## config.mk

```make
export PLATFORM = asap7
export DESIGN_NAME = addsub_pipe_nbit
export DESIGN_NICKNAME = d
export VERILOG_FILES = /design/src/rtl/addsub_pipe_nbit.sv
export SDC_FILE = /design/constraint.sdc
export NUM_CORES = 1
export LEC_CHECK = 0
export BUFFER_PORTS_ARGS = -buffer_cell BUFx2_ASAP7_75t_R
export CORE_MARGIN = 1.5
export CORE_UTILIZATION = 52
export CORNER = TC
export CTS_CLUSTER_SIZE = 28
export DETAILED_ROUTE_END_ITERATION = 12
export PLACE_DENSITY = 0.78
export SLEW_MARGIN = 10
export SYNTH_ARGS = -nofsm -noshare
export SYNTH_HDL_FRONTEND = slang
export SYNTH_SLANG_ARGS = --single-unit
```

## constraint.sdc

```tcl
# times in ps, capacitances in fF
create_clock -name clk -period 450 [get_ports clk]
set_input_delay 22.5 -clock clk [delete_from_list [all_inputs] [get_ports clk]]
set_output_delay 22.5 -clock clk [all_outputs]
set_load 2 [all_outputs]
```

## src/rtl/addsub_pipe_nbit.sv

```systemverilog
// addsub_pipe_nbit
//   Pipelined WIDTH-bit add/subtract unit. The carry chain is split into
//   STAGES slices of WIDTH/STAGES bits. Each register stage resolves one slice
//   and hands its carry to the next stage. The final stage also registers the
//   result and the carry/overflow/negative/zero flags. A valid/ready handshake
//   lets downstream logic stall the whole pipeline.
//   Constraint: WIDTH must be a multiple of STAGES, with 1 <= STAGES <= WIDTH.
//
//   Optional feature: define ADDSUB_SAT_EN to add the `sat` input. When sat is
//   set and the result overflows, o saturates to the most-positive or
//   most-negative value.
//
// Ports
//   clk, rst_n           clock, asynchronous active-low reset
//   in_valid / in_ready  operand bundle handshake (x, y, c_in, op_sub[, sat])
//   x, y                 operands
//   c_in                 carry-in (add) or borrow-in (sub)
//   op_sub               0: x+y+c_in   1: x-y-c_in
//   out_valid/out_ready  result bundle handshake
//   o                    result
//   cout                 carry-out (sub: 1 = no borrow)
//   ovf                  signed overflow
//   neg                  o[WIDTH-1]
//   zero                 o == 0
module addsub_pipe_nbit #(
  parameter int unsigned WIDTH  = 8,
  parameter int unsigned STAGES = 1
) (
  input  logic             clk,
  input  logic             rst_n,
  input  logic             in_valid,
  output logic             in_ready,
  input  logic [WIDTH-1:0] x,
  input  logic [WIDTH-1:0] y,
  input  logic             c_in,
  input  logic             op_sub,
`ifdef ADDSUB_SAT_EN
  input  logic             sat,
`endif
  output logic             out_valid,
  input  logic             out_ready,
  output logic [WIDTH-1:0] o,
  output logic             cout,
  output logic             ovf,
  output logic             neg,
  output logic             zero
);

  localparam int unsigned SW = WIDTH / STAGES;

  logic              adv;
  logic [STAGES-1:0] v_q;

  // Stage-k inputs: ports for k = 0, otherwise the registers of stage k-1.
  logic [WIDTH-1:0] x_i  [STAGES];
  logic [WIDTH-1:0] yb_i [STAGES];
  logic [WIDTH-1:0] r_i  [STAGES];
  logic             c_i  [STAGES];
  logic             s_i  [STAGES];

  // Stage-k combinational results.
  logic [WIDTH-1:0] r_d  [STAGES];
  logic             c_d  [STAGES];

  logic [SW:0]      sum;
  logic [WIDTH-1:0] res;
  logic [WIDTH-1:0] o_d;
  logic             ovf_d;
  logic             msb_x;
  logic             msb_y;
  logic             sat_in;

`ifdef ADDSUB_SAT_EN
  assign sat_in = sat;
`else
  assign sat_in = 1'b0;
`endif

  assign out_valid = v_q[STAGES-1];
  assign adv       = !out_valid || out_ready;
  assign in_ready  = adv;

  // Subtraction is x + ~y + ~borrow.
  assign x_i[0]  = x;
  assign yb_i[0] = op_sub ? ~y : y;
  assign c_i[0]  = c_in ^ op_sub;
  assign r_i[0]  = '0;
  assign s_i[0]  = sat_in;

  always_comb begin
    sum = '0;
    for (int unsigned k = 0; k < STAGES; k++) begin
      sum = {1'b0, x_i[k][k*SW +: SW]} + {1'b0, yb_i[k][k*SW +: SW]}
          + {{SW{1'b0}}, c_i[k]};
      r_d[k]             = r_i[k];
      r_d[k][k*SW +: SW] = sum[SW-1:0];
      c_d[k]             = sum[SW];
    end

    res   = r_d[STAGES-1];
    msb_x = x_i[STAGES-1][WIDTH-1];
    msb_y = yb_i[STAGES-1][WIDTH-1];
    ovf_d = (msb_x == msb_y) && (res[WIDTH-1] != msb_x);
    o_d   = res;
    // The operand sign gives the overflow direction: both operands negative
    // means the result underflowed.
    if (s_i[STAGES-1] && ovf_d) begin
      o_d = msb_x ? {1'b1, {(WIDTH-1){1'b0}}} : {1'b0, {(WIDTH-1){1'b1}}};
    end
  end

  // Intermediate slice registers exist only when there is more than one stage.
  if (STAGES > 1) begin : g_pipe
    logic [WIDTH-1:0] x_q  [STAGES-1];
    logic [WIDTH-1:0] yb_q [STAGES-1];
    logic [WIDTH-1:0] r_q  [STAGES-1];
    logic             c_q  [STAGES-1];
    logic             s_q  [STAGES-1];

    always_ff @(posedge clk or negedge rst_n) begin
      if (!rst_n) begin
        for (int unsigned k = 0; k < STAGES - 1; k++) begin
          x_q[k]  <= '0;
          yb_q[k] <= '0;
          r_q[k]  <= '0;
          c_q[k]  <= 1'b0;
          s_q[k]  <= 1'b0;
        end
      end else if (adv) begin
        for (int unsigned k = 0; k < STAGES - 1; k++) begin
          x_q[k]  <= x_i[k];
          yb_q[k] <= yb_i[k];
          r_q[k]  <= r_d[k];
          c_q[k]  <= c_d[k];
          s_q[k]  <= s_i[k];
        end
      end
    end

    for (genvar k = 1; k < STAGES; k++) begin : g_link
      assign x_i[k]  = x_q[k-1];
      assign yb_i[k] = yb_q[k-1];
      assign r_i[k]  = r_q[k-1];
      assign c_i[k]  = c_q[k-1];
      assign s_i[k]  = s_q[k-1];
    end
  end

  // Valid chain and registered outputs (final stage).
  always_ff @(posedge clk or negedge rst_n) begin
    if (!rst_n) begin
      v_q  <= '0;
      o    <= '0;
      cout <= 1'b0;
      ovf  <= 1'b0;
      neg  <= 1'b0;
      zero <= 1'b0;
    end else if (adv) begin
      v_q[0] <= in_valid;
      for (int unsigned k = 1; k < STAGES; k++) begin
        v_q[k] <= v_q[k-1];
      end
      o    <= o_d;
      cout <= c_d[STAGES-1];
      ovf  <= ovf_d;
      neg  <= o_d[WIDTH-1];
      zero <= (o_d == '0);
    end
  end

endmodule

```

==> metrics.csv, run 1 <==
stage,metric,value,unit
drt,vias,1297,
synthesis,yosys-top-cells-count,"INVx1, DFFASRHQNx1, AO21x1",
final_layout,fillCellCount,169,
synthesis,ys_ff_latch,12,
pwr,pwr-share-comb,56.0,%
floorplan,die-area,76.8,um^2
final_layout,areaGrowthSynthToFinish,23.5,%
job,drv_cap,0,
place,hpwl,268,um
floorplan,initial_utilization,55.9,%
hold_path,hp-start,in_valid,
final_layout,final_core_utilization,69.1,%
pwr,power.density,5910,nW/um^2
synthesis,syn_area_per_cell,0.128,um^2
sta,setup_viol,0,
synthesis,synthFlopType,DFFASRHQNx1,
pwr,leakagePower,13.4,nW
outcome,status,completed,
sta,fin_crit_sh,71.0,%
synthesis,synthesis.area,17.3,um^2
pwr,peakVddDrop,0.00336,V
floorplan,die_h,8.76,um
sta,fmax,3130,MHz
sta,setup_ws,130,ps
final_layout,seq_area,4.55,um^2
hold_path,hold-path-cell-count,2,
synthesis,synth.area.top_cells,"DFFASRHQNx1, XNOR2x2, INVx1",
drt,dr.pass1.iters,3,
drt,drc,0,
pwr,power,0.000126,W
synthesis,synth.most_common_cell,INVx1,
place,dp.cells,217,
final_layout,multiInputGateArea,11.0,um^2
final_layout,antenna_cells,0,
worst_setup_path,r2r-start,out_valid,
global_route,first_global_vias,1266,
clocking,max-clock-path-buffers,2,
sta,min_period,320,ps
clocking,cts_sinks,12,
pwr,intPower,0.0000789,W
global_route,grt-ovfl-total,0,
worst_setup_path,required,483,ps
drt,drt_iter0_markers,14,
pwr,p_sw_share,37.4,%
synthesis,yosys.area.top_type,DFFASRHQNx1,
sta,worst_pin_slew,120,ps
place,post-place-ws,86.9,ps
sta,skew,1.91,ps
clocking,root_buffer,BUFx2,
worst_setup_path,crit_type,primary input to flop,
worst_setup_path,r2r_slack,141,ps
sta,maxSlewViolCount,0,
clocking,h-tree-depth,1,
clocking,cts_buffers,3,
drt,totalWireLength,306,um
floorplan,ios,36,
sta,setup_tns,0,ps
drt,antenna_left,0,
sta,hold_viol_final,0,
pwr,pwr-share-clk,12.8,%
floorplan,core_area,30.9,um^2
global_route,grt_first_pass_wirelength,538,um
place,routabilityCongestion,0.483,
synthesis,async_reset_ff_share,100,%
synthesis,syn_inst,135,
worst_setup_path,worst_r2r_path_depth,5,
worst_setup_path,crit_path_end_kind,flop,
pwr,p_seq_share,31.2,%
global_route,gr-usage-all-layers,5.20,%
clocking,clk_latency,39,ps
hold_path,holdPathEnd,out_valid,
drt,via_per_inst,5.84,
floorplan,num_rows,20,
worst_setup_path,crit_path_max_fanout,6,
final_layout,final-instance-count-excl-fill,222,
drt,route.detailed.wl_per_inst,1.38,um
hold_path,hold_class,primary input to flop,
synthesis,yosysSeqAreaShare,26.3,%
worst_setup_path,r2r_end,zero,
final_layout,nets,208,
sta,grt_setup_unrepaired,no,
final_layout,layout-drive-gt1-share,42.3,%
place,port_buffers,35,
synthesis,yosysTopAreaCellShare,26.3,%
worst_setup_path,cp_data_arrival_time,353,ps
synthesis,ys_warn_count,1,
global_route,grt_max_degree,17,
clocking,clkTransAtPathRegs,20,ps
worst_setup_path,cp-start-kind,primary input,
floorplan,die_w,8.76,um
pwr,power.switching,0.0000472,W
sta,slew_headroom,62.7,%
synthesis,synth.distinct_cells,33,
clocking,post-cts-setup-buffers,0,
clocking,cts_tree,built,
kinds of logic after synthesis:
family / Yosys count / synth area share (%)
and+or+nand+nor: 33 / 17.0
AOI/OAI and AO/OA: 36 / 24.4
other: 1 / 0.253
buffers and inverters: 30 / 9.87
adders and majority gates: 3 / 3.12
xor gates and xnor gates: 20 / 19.0
DFF: 12 / 26.3
critical path, cell delays in order:
cell and delay (ps):
BUFx2 24, XNOR2x2 42, FAx1 48, FAx1 42
OR5x1 51, OAI21x1 14, AO32x1 33, XNOR2x2 39
AO32x2 34
power by group through the flow:
stage	logic (W)	clock network [W]	registers (W)
finish	0.0000706	0.0000162	0.0000393
global route	0.0000745	0.0000177	0.0000397
CTS	0.0000713	0.0000165	0.0000394
detailed placement	0.0000709	0	0.0000402
global placement	0.0000700	0	0.0000400
floorplan	0.0000541	0	0.0000398
worst max path at each step:
stage                       from  endpoint  slack [ps]
final                     op_sub      zero         130
after CTS                 op_sub      zero         131
after detailed placement  op_sub      zero          87
after floorplan           op_sub      zero          90
after global placement    op_sub      zero          95
after global routing      op_sub      zero         122
state kept, by name, indices dropped and copies added, names as in the netlist:
register   count
out_valid      1
zero           1
ovf            1
o              8
cout           1
what timing repair did:
item | in CTS | in global routing
endpoints found under the hold margin | 12 | 0
hold buffers | 2 | 0
gates resized for setup | 0 | 0
stage by stage:
| stage | hold slack [ps] | instance area, um^2 |
|---|---|---|
| 2_1_floorplan | 1.34 | 17.8 |
| 3_3_place_gp | 27.2 | 21.0 |
| 3_5_place_dp | 28.3 | 21.0 |
| 4_1_cts | 2.80 | 21.3 |
| 5_1_grt | 0.437 | 21.3 |
| 6_report | 3.89 | 21.3 |
layout make-up:
| class | instances | share of cell area, % |
|---|---|---|
| tie | 12 | 2.46 |
| inverter | 25 | 5.26 |
| timing repair buffer | 38 | 13.0 |
| tap | 40 | 5.46 |
| clock buffer | 3 | 1.02 |
| multi-input combinational | 92 | 51.4 |
| sequential | 12 | 21.3 |
routing by layer:
metal,GRT usage [%],routed length [um],up-vias
M1,-,-,524
M2,10.4,112,693
M3,10.7,152,61
M4,1.38,21,19
M5,2.95,19,0
M6,0,0,0
M7,0,0,-
cell usage in the layout (no fill, tap or decap), types with 5 or more instances in the layout:
cell type,count
XOR2x2,6
TIEHIx1,12
AND2x2,7
AO221x1,5
DFFASRHQNx1,12
INVx1,23
AND3x1,6
AO21x1,10
XNOR2x2,9
NOR2x1,7
BUFx2,40
Power figures use the tool's default switching activity.
==> inputs of run 2 (changes only) <==
Settings changed: CORE_UTILIZATION 52 to 48, PLACE_DENSITY 0.78 to 0.76.
Clock period 450 ps to 270 ps, I/O delays scaled along.
==> run 2 against run 1 <==
Net effect:
- the flow now finishes with violations (setup timing)
- routed wire length increased by 6.5%
- worst hold slack got worse by 2.7 ps
- critical path depth up 3
- flip-flop and latch count is the same
- combinational power is 93% higher
- non-clock buffer count is 16 higher
- via count is 4.5% higher
- total power increased by 92%
- largest cell class unchanged
==> metrics.csv, run 2 (synthesized netlist as in run 1, its figures left out) <==
stage,metric,value,unit,change
floorplan,die-area,81.0,um^2,was 76.8 um^2
sta,skew,3.55,ps,was 1.91 ps
sta,min_period,271,ps,
global_route,first_global_vias,1354,,was 1266
pwr,pwr-share-clk,16.9,%,was 12.8%
final_layout,final-instance-count-excl-fill,241,,was 222
sta,worst_pin_slew,66.6,ps,was 120 ps
global_route,gr-usage-all-layers,5.03,%,was 5.20%
drt,route.detailed.wl_per_inst,1.35,um,was 1.38 um
global_route,grt_first_pass_wirelength,541,um,was 538 um
clocking,cts_sinks,12,,unchanged
pwr,p_seq_share,27.0,%,was 31.2%
place,post-place-ws,-68.7,ps,was 86.9 ps
drt,drc,0,,unchanged
clocking,root_buffer,BUFx2,,unchanged
outcome,status,finished with violations,,was completed
sta,maxSlewViolCount,0,,unchanged
drt,drt_iter0_markers,32,,was 14
sta,hold_viol_final,0,,unchanged
final_layout,largest_register_ffs,8,,unchanged
sta,slew_headroom,79.2,%,was 62.7%
pwr,leakagePower,15.9,nW,was 13.4 nW
clocking,cts_buffers,3,,unchanged
pwr,power.switching,0.0000839,W,was 0.0000472 W
hold_path,hold_class,primary input to asynchronous set/reset pin,,was primary input to flop
worst_setup_path,crit_path_max_fanout,3,,was 6
worst_setup_path,required,292,ps,was 483 ps
final_layout,layout-drive-gt1-share,47.2,%,was 42.3%
final_layout,multiInputGateArea,11.0,um^2,unchanged
sta,grt_setup_unrepaired,yes,,was no
place,dp.cells,231,,was 217
sta,fmax,3690,MHz,
job,drv_cap,0,,unchanged
outcome,violations,setup timing,,
drt,totalWireLength,326,um,was 306 um
clocking,cts_tree,built,,unchanged
pwr,power,0.000243,W,was 0.000126 W
worst_setup_path,crit_path_end_kind,flop,,unchanged
drt,dr.pass1.iters,3,,unchanged
floorplan,die_w,9.00,um,was 8.76 um
clocking,clkTransAtPathRegs,24,ps,was 20 ps
sta,setup_ws,-1.02,ps,was 130 ps
worst_setup_path,crit_type,primary input to flop,,unchanged
final_layout,mostFrequentLayoutCells,"BUFx2, INVx1, BUFx3",,"was BUFx2, INVx1, DFFASRHQNx1, TIEHIx1, AO21x1"
final_layout,regMostFlops,o,,unchanged
drt,vias,1355,,was 1297
floorplan,ios,36,,unchanged
pwr,pwr-share-comb,56.1,%,was 56.0%
pwr,p_sw_share,34.6,%,was 37.4%
final_layout,seq_area,4.55,um^2,unchanged
drt,antenna_left,0,,unchanged
place,routabilityCongestion,0.472,,was 0.483
clocking,max-clock-path-buffers,2,,unchanged
global_route,grt_max_degree,20,,was 17
final_layout,areaGrowthSynthToFinish,34.8,%,was 23.5%
sta,setup_tns,-1.98,ps,was 0 ps
clocking,h-tree-depth,1,,unchanged
final_layout,layout_commonest_cell,BUFx2,,unchanged
worst_setup_path,cp-start-kind,primary input,,unchanged
floorplan,die_h,9.00,um,was 8.76 um
place,hpwl,283,um,was 268 um
place,port_buffers,35,,unchanged
final_layout,antenna_cells,0,,unchanged
sta,fin_crit_sh,100,%,
final_layout,nets,224,,was 208
drt,via_per_inst,5.62,,was 5.84
pwr,intPower,0.000159,W,was 0.0000789 W
pwr,power.density,10400,nW/um^2,was 5910 nW/um^2
floorplan,core_area,33.7,um^2,was 30.9 um^2
final_layout,fillCellCount,200,,was 169
pwr,peakVddDrop,0.00289,V,was 0.00336 V
global_route,grt-ovfl-total,0,,unchanged
floorplan,num_rows,21,,was 20
clocking,clk_latency,41,ps,was 39 ps
sta,setup_viol,2,,was 0
worst_setup_path,cp_data_arrival_time,293,ps,was 353 ps
floorplan,initial_utilization,51.3,%,was 55.9%
-- run 2: worst max-delay path, stage by stage --
cell and delay, ps:
BUFx12f 12, XNOR2x2 36, FAx1 40, BUFx3 31, NOR2x1 11, MAJx2 28
INVx2 8, AO32x1 29, XNOR2x2 39, BUFx3 18, NOR2x1 9, AO21x1 16
-- run 2: timing repair --
action | CTS | global route
pin swaps | 7 | 9
gates cloned | 0 | 0
hold buffers | 4 | 0
setup buffers | 2 | 0
setup endpoints to repair | 5 | 5
resized for setup | 7 | 3
hold endpoints to repair | 15 | 0
-- run 2: worst paths after layout --
| path | from | endpoint | slack [ps] | cells after the start |
|---|---|---|---|---|
| min | rst_n | out_valid | 1 | 3 |
| max in group asynchronous | rst_n | o[5] | 250 | 3 |
| max | op_sub | o[5] | -1 | 12 |
| max reg2reg | out_valid | zero | 57 | 5 |
| min reg2reg | ovf | ovf | 58 | 1 |
| min in group clk | in_valid | out_valid | 10 | 3 |
-- run 2: final cells by class --
cell class / instances / share of cell area, %
clock buffer: 4 / 1.69
inverter: 25 / 4.82
multi-input combinational: 92 / 47.2
sequential: 12 / 19.5
tap: 42 / 5.26
tie: 12 / 2.25
timing repair buffer: 54 / 19.3
-- run 2: power groups by stage --
stage	Sequential [W]	Clock (W)	Combinational (W)
floorplan	0.0000663	0	0.0000913
global placement	0.0000667	0	0.000131
detailed placement	0.0000669	0	0.000133
CTS	0.0000656	0.0000414	0.000137
global route	0.0000660	0.0000425	0.000143
finish	0.0000655	0.0000409	0.000136
-- run 2: per-layer routing --
layer	vias to the layer above	track usage (%)	routed length [um]
M1	557	-	-
M2	727	9.77	120
M3	54	10.9	163
M4	17	1.25	22
M5	0	2.43	19
M6	0	0	0
M7	-	0	0
-- run 2: stage by stage --
stage / cell area (um^2) / hold WS (ps) / util, %
floorplan: 18.0 / -7.66 / -
global placement: 22.1 / 18.3 / 65.6
detailed placement: 22.1 / 18.8 / 65.6
CTS: 23.2 / 1.40 / 68.9
global route: 23.3 / 2.28 / 69.1
finish: 23.3 / 1.17 / 69.1
==> inputs of run 3 (changes only) <==
Settings changed: CORE_MARGIN 1.5 to 0.5.
==> run 3 against run 2 <==
Net effect:
- non-clock buffer count stayed put
- critical endpoint is now zero
- largest power group unchanged
- critical path type unchanged
- combinational power hardly changed
- critical path depth is 1 lower
- highest routed layer unchanged
- the run still ends with setup timing unresolved
==> metrics.csv, run 3 (synthesized netlist as in run 1, its figures left out) <==
stage,metric,value,unit,change
drt,wl_m4,12,um,was 22 um
outcome,violations,setup timing,,unchanged
sta,slew_headroom,79.8,%,was 79.2%
global_route,first_global_vias,1324,,was 1354
sta,min_period,273,ps,was 271 ps
clocking,root_buffer,BUFx2,,unchanged
final_layout,antenna_cells,0,,unchanged
pwr,pwr-share-comb,56.3,%,was 56.1%
sta,fin_hold_ws,0.388,ps,was 1.17 ps
clocking,clk_latency,40,ps,was 41 ps
outcome,status,finished with violations,,unchanged
hold_path,hold_class,primary input to asynchronous set/reset pin,,unchanged
final_layout,mostFrequentLayoutCells,"BUFx2, INVx1, BUFx3",,unchanged
place,routabilityCongestion,0.483,,was 0.472
sta,grt_setup_unrepaired,yes,,unchanged
pwr,p_sw_share,34.4,%,was 34.6%
drt,drc,0,,unchanged
place,hpwl,247,um,was 283 um
clocking,max-clock-path-buffers,2,,unchanged
sta,fin_crit_sh,101,%,was 100%
worst_setup_path,cp_data_arrival_time,295,ps,was 293 ps
floorplan,die_w,7.00,um,was 9.00 um
pwr,power.density,10300,nW/um^2,was 10400 nW/um^2
pwr,power.switching,0.0000833,W,was 0.0000839 W
floorplan,die-area,49.0,um^2,was 81.0 um^2
clocking,cts_tree,built,,unchanged
final_layout,layout_commonest_cell,BUFx2,,unchanged
worst_setup_path,crit_path_end_kind,flop,,unchanged
floorplan,initial_utilization,49.0,%,was 51.3%
pwr,power,0.000242,W,was 0.000243 W
floorplan,core_area,35.3,um^2,was 33.7 um^2
clocking,cts_sinks,12,,unchanged
global_route,grt_first_pass_wirelength,520,um,was 541 um
drt,dr.pass1.iters,4,,was 3
clocking,cts_buffers,3,,unchanged
sta,setup_ws,-3.18,ps,was -1.02 ps
floorplan,ios,36,,unchanged
drt,drt-m2-wl,106,um,was 120 um
pwr,intPower,0.000159,W,about the same
drt,drt_iter0_markers,28,,was 32
sta,skew,1.88,ps,was 3.55 ps
drt,vias,1368,,was 1355
pwr,peakVddDrop,0.00279,V,was 0.00289 V
final_layout,regMostFlops,o,,unchanged
place,post-place-ws,-69.6,ps,was -68.7 ps
pwr,p_seq_share,27.1,%,was 27.0%
sta,fmax,3660,MHz,was 3690 MHz
worst_setup_path,required,292,ps,about the same
final_layout,layout-drive-gt1-share,47.7,%,was 47.2%
clocking,clkTransAtPathRegs,22,ps,was 24 ps
final_layout,largest_register_ffs,8,,unchanged
sta,maxSlewViolCount,0,,unchanged
drt,route.detailed.wl_per_inst,1.20,um,was 1.35 um
sta,worst_pin_slew,64.7,ps,was 66.6 ps
final_layout,nets,224,,unchanged
worst_setup_path,crit_type,primary input to flop,,unchanged
pwr,leakagePower,15.9,nW,about the same
final_layout,multiInputGateArea,11.0,um^2,about the same
final_layout,fillCellCount,175,,was 200
place,port_buffers,35,,unchanged
final_layout,areaGrowthSynthToFinish,35.4,%,was 34.8%
global_route,gr-usage-all-layers,8.08,%,was 5.03%
worst_setup_path,crit_path_max_fanout,3,,unchanged
floorplan,num_rows,22,,was 21
sta,hold_viol_final,0,,unchanged
sta,setup_viol,1,,was 2
drt,via_per_inst,5.63,,was 5.62
job,drv_cap,0,,unchanged
pwr,pwr-share-clk,16.6,%,was 16.9%
global_route,grt-ovfl-total,0,,unchanged
final_layout,seq_area,4.55,um^2,unchanged
drt,route.m3.wl,162,um,was 163 um
global_route,grt_max_degree,20,,unchanged
worst_setup_path,cp-start-kind,primary input,,unchanged
drt,totalWireLength,292,um,was 326 um
floorplan,die_h,7.00,um,was 9.00 um
clocking,h-tree-depth,1,,unchanged
drt,antenna_left,0,,unchanged
run 3: what timing repair did:
| action | CTS | global route |
|---|---|---|
| setup endpoints to repair | 5 | 2 |
| resized for setup | 8 | 3 |
| setup buffers | 1 | 1 |
| pin swaps | 8 | 8 |
| gates cloned | 0 | 0 |
| hold buffers | 4 | 0 |
| hold endpoints to repair | 15 | 0 |
run 3: through the flow:
stage | cells | area (um^2) | utilization, % | setup TNS [ps]
after detailed placement | 233 | 22.1 | 62.8 | -458
after global routing | 243 | 23.4 | 66.3 | -15.1
after CTS | 242 | 23.2 | 65.7 | -4.93
after global placement | 233 | 22.1 | 62.8 | -397
after floorplan | 146 | 18.0 | - | -369
final | 243 | 23.4 | 66.3 | -3.18
run 3: final cells by class:
cell class | count | area share (%)
multi-input combinational | 92 | 47.2
sequential | 12 | 19.4
timing repair buffer | 54 | 19.2
tap | 44 | 5.48
inverter | 25 | 4.80
tie | 12 | 2.24
clock buffer | 4 | 1.68
run 3: critical path, stage by stage:
cell     delay, ps
BUFx12f         12
XNOR2x2         37
FAx1            39
BUFx3           31
NOR2x1          11
MAJx2           28
INVx2            8
AO32x1          29
XNOR2x2         28
AND4x1          29
AO32x2          28
run 3: path summary, 6_finish.rpt:
path / from / end / slack, ps / cells after the start
max in group asynchronous: rst_n / zero / 250 / 3
worst max register to register: out_valid / zero / 56 / 5
worst min register to register: ovf / ovf / 57 / 1
worst max-delay path: op_sub / zero / -3 / 11
min in group clk: in_valid / out_valid / 11 / 3
worst min-delay path: rst_n / o[2] / 0.4 / 3
run 3: per-layer routing:
| metal | track usage, % | share of wire [%] |
|---|---|---|
| M7 | 0 | 0 |
| M6 | 0 | 0 |
| M5 | 3.35 | 3.4 |
| M4 | 1.36 | 4.1 |
| M3 | 18.1 | 55 |
| M2 | 16.3 | 36 |
run 3: power by group through the flow:
stage | Clock (W) | Sequential (W) | Combinational (W)
floorplan | 0 | 0.0000663 | 0.0000913
global placement | 0 | 0.0000667 | 0.000130
detailed placement | 0 | 0.0000671 | 0.000132
CTS | 0.0000408 | 0.0000658 | 0.000135
global route | 0.0000425 | 0.0000665 | 0.000143
finish | 0.0000402 | 0.0000657 | 0.000136
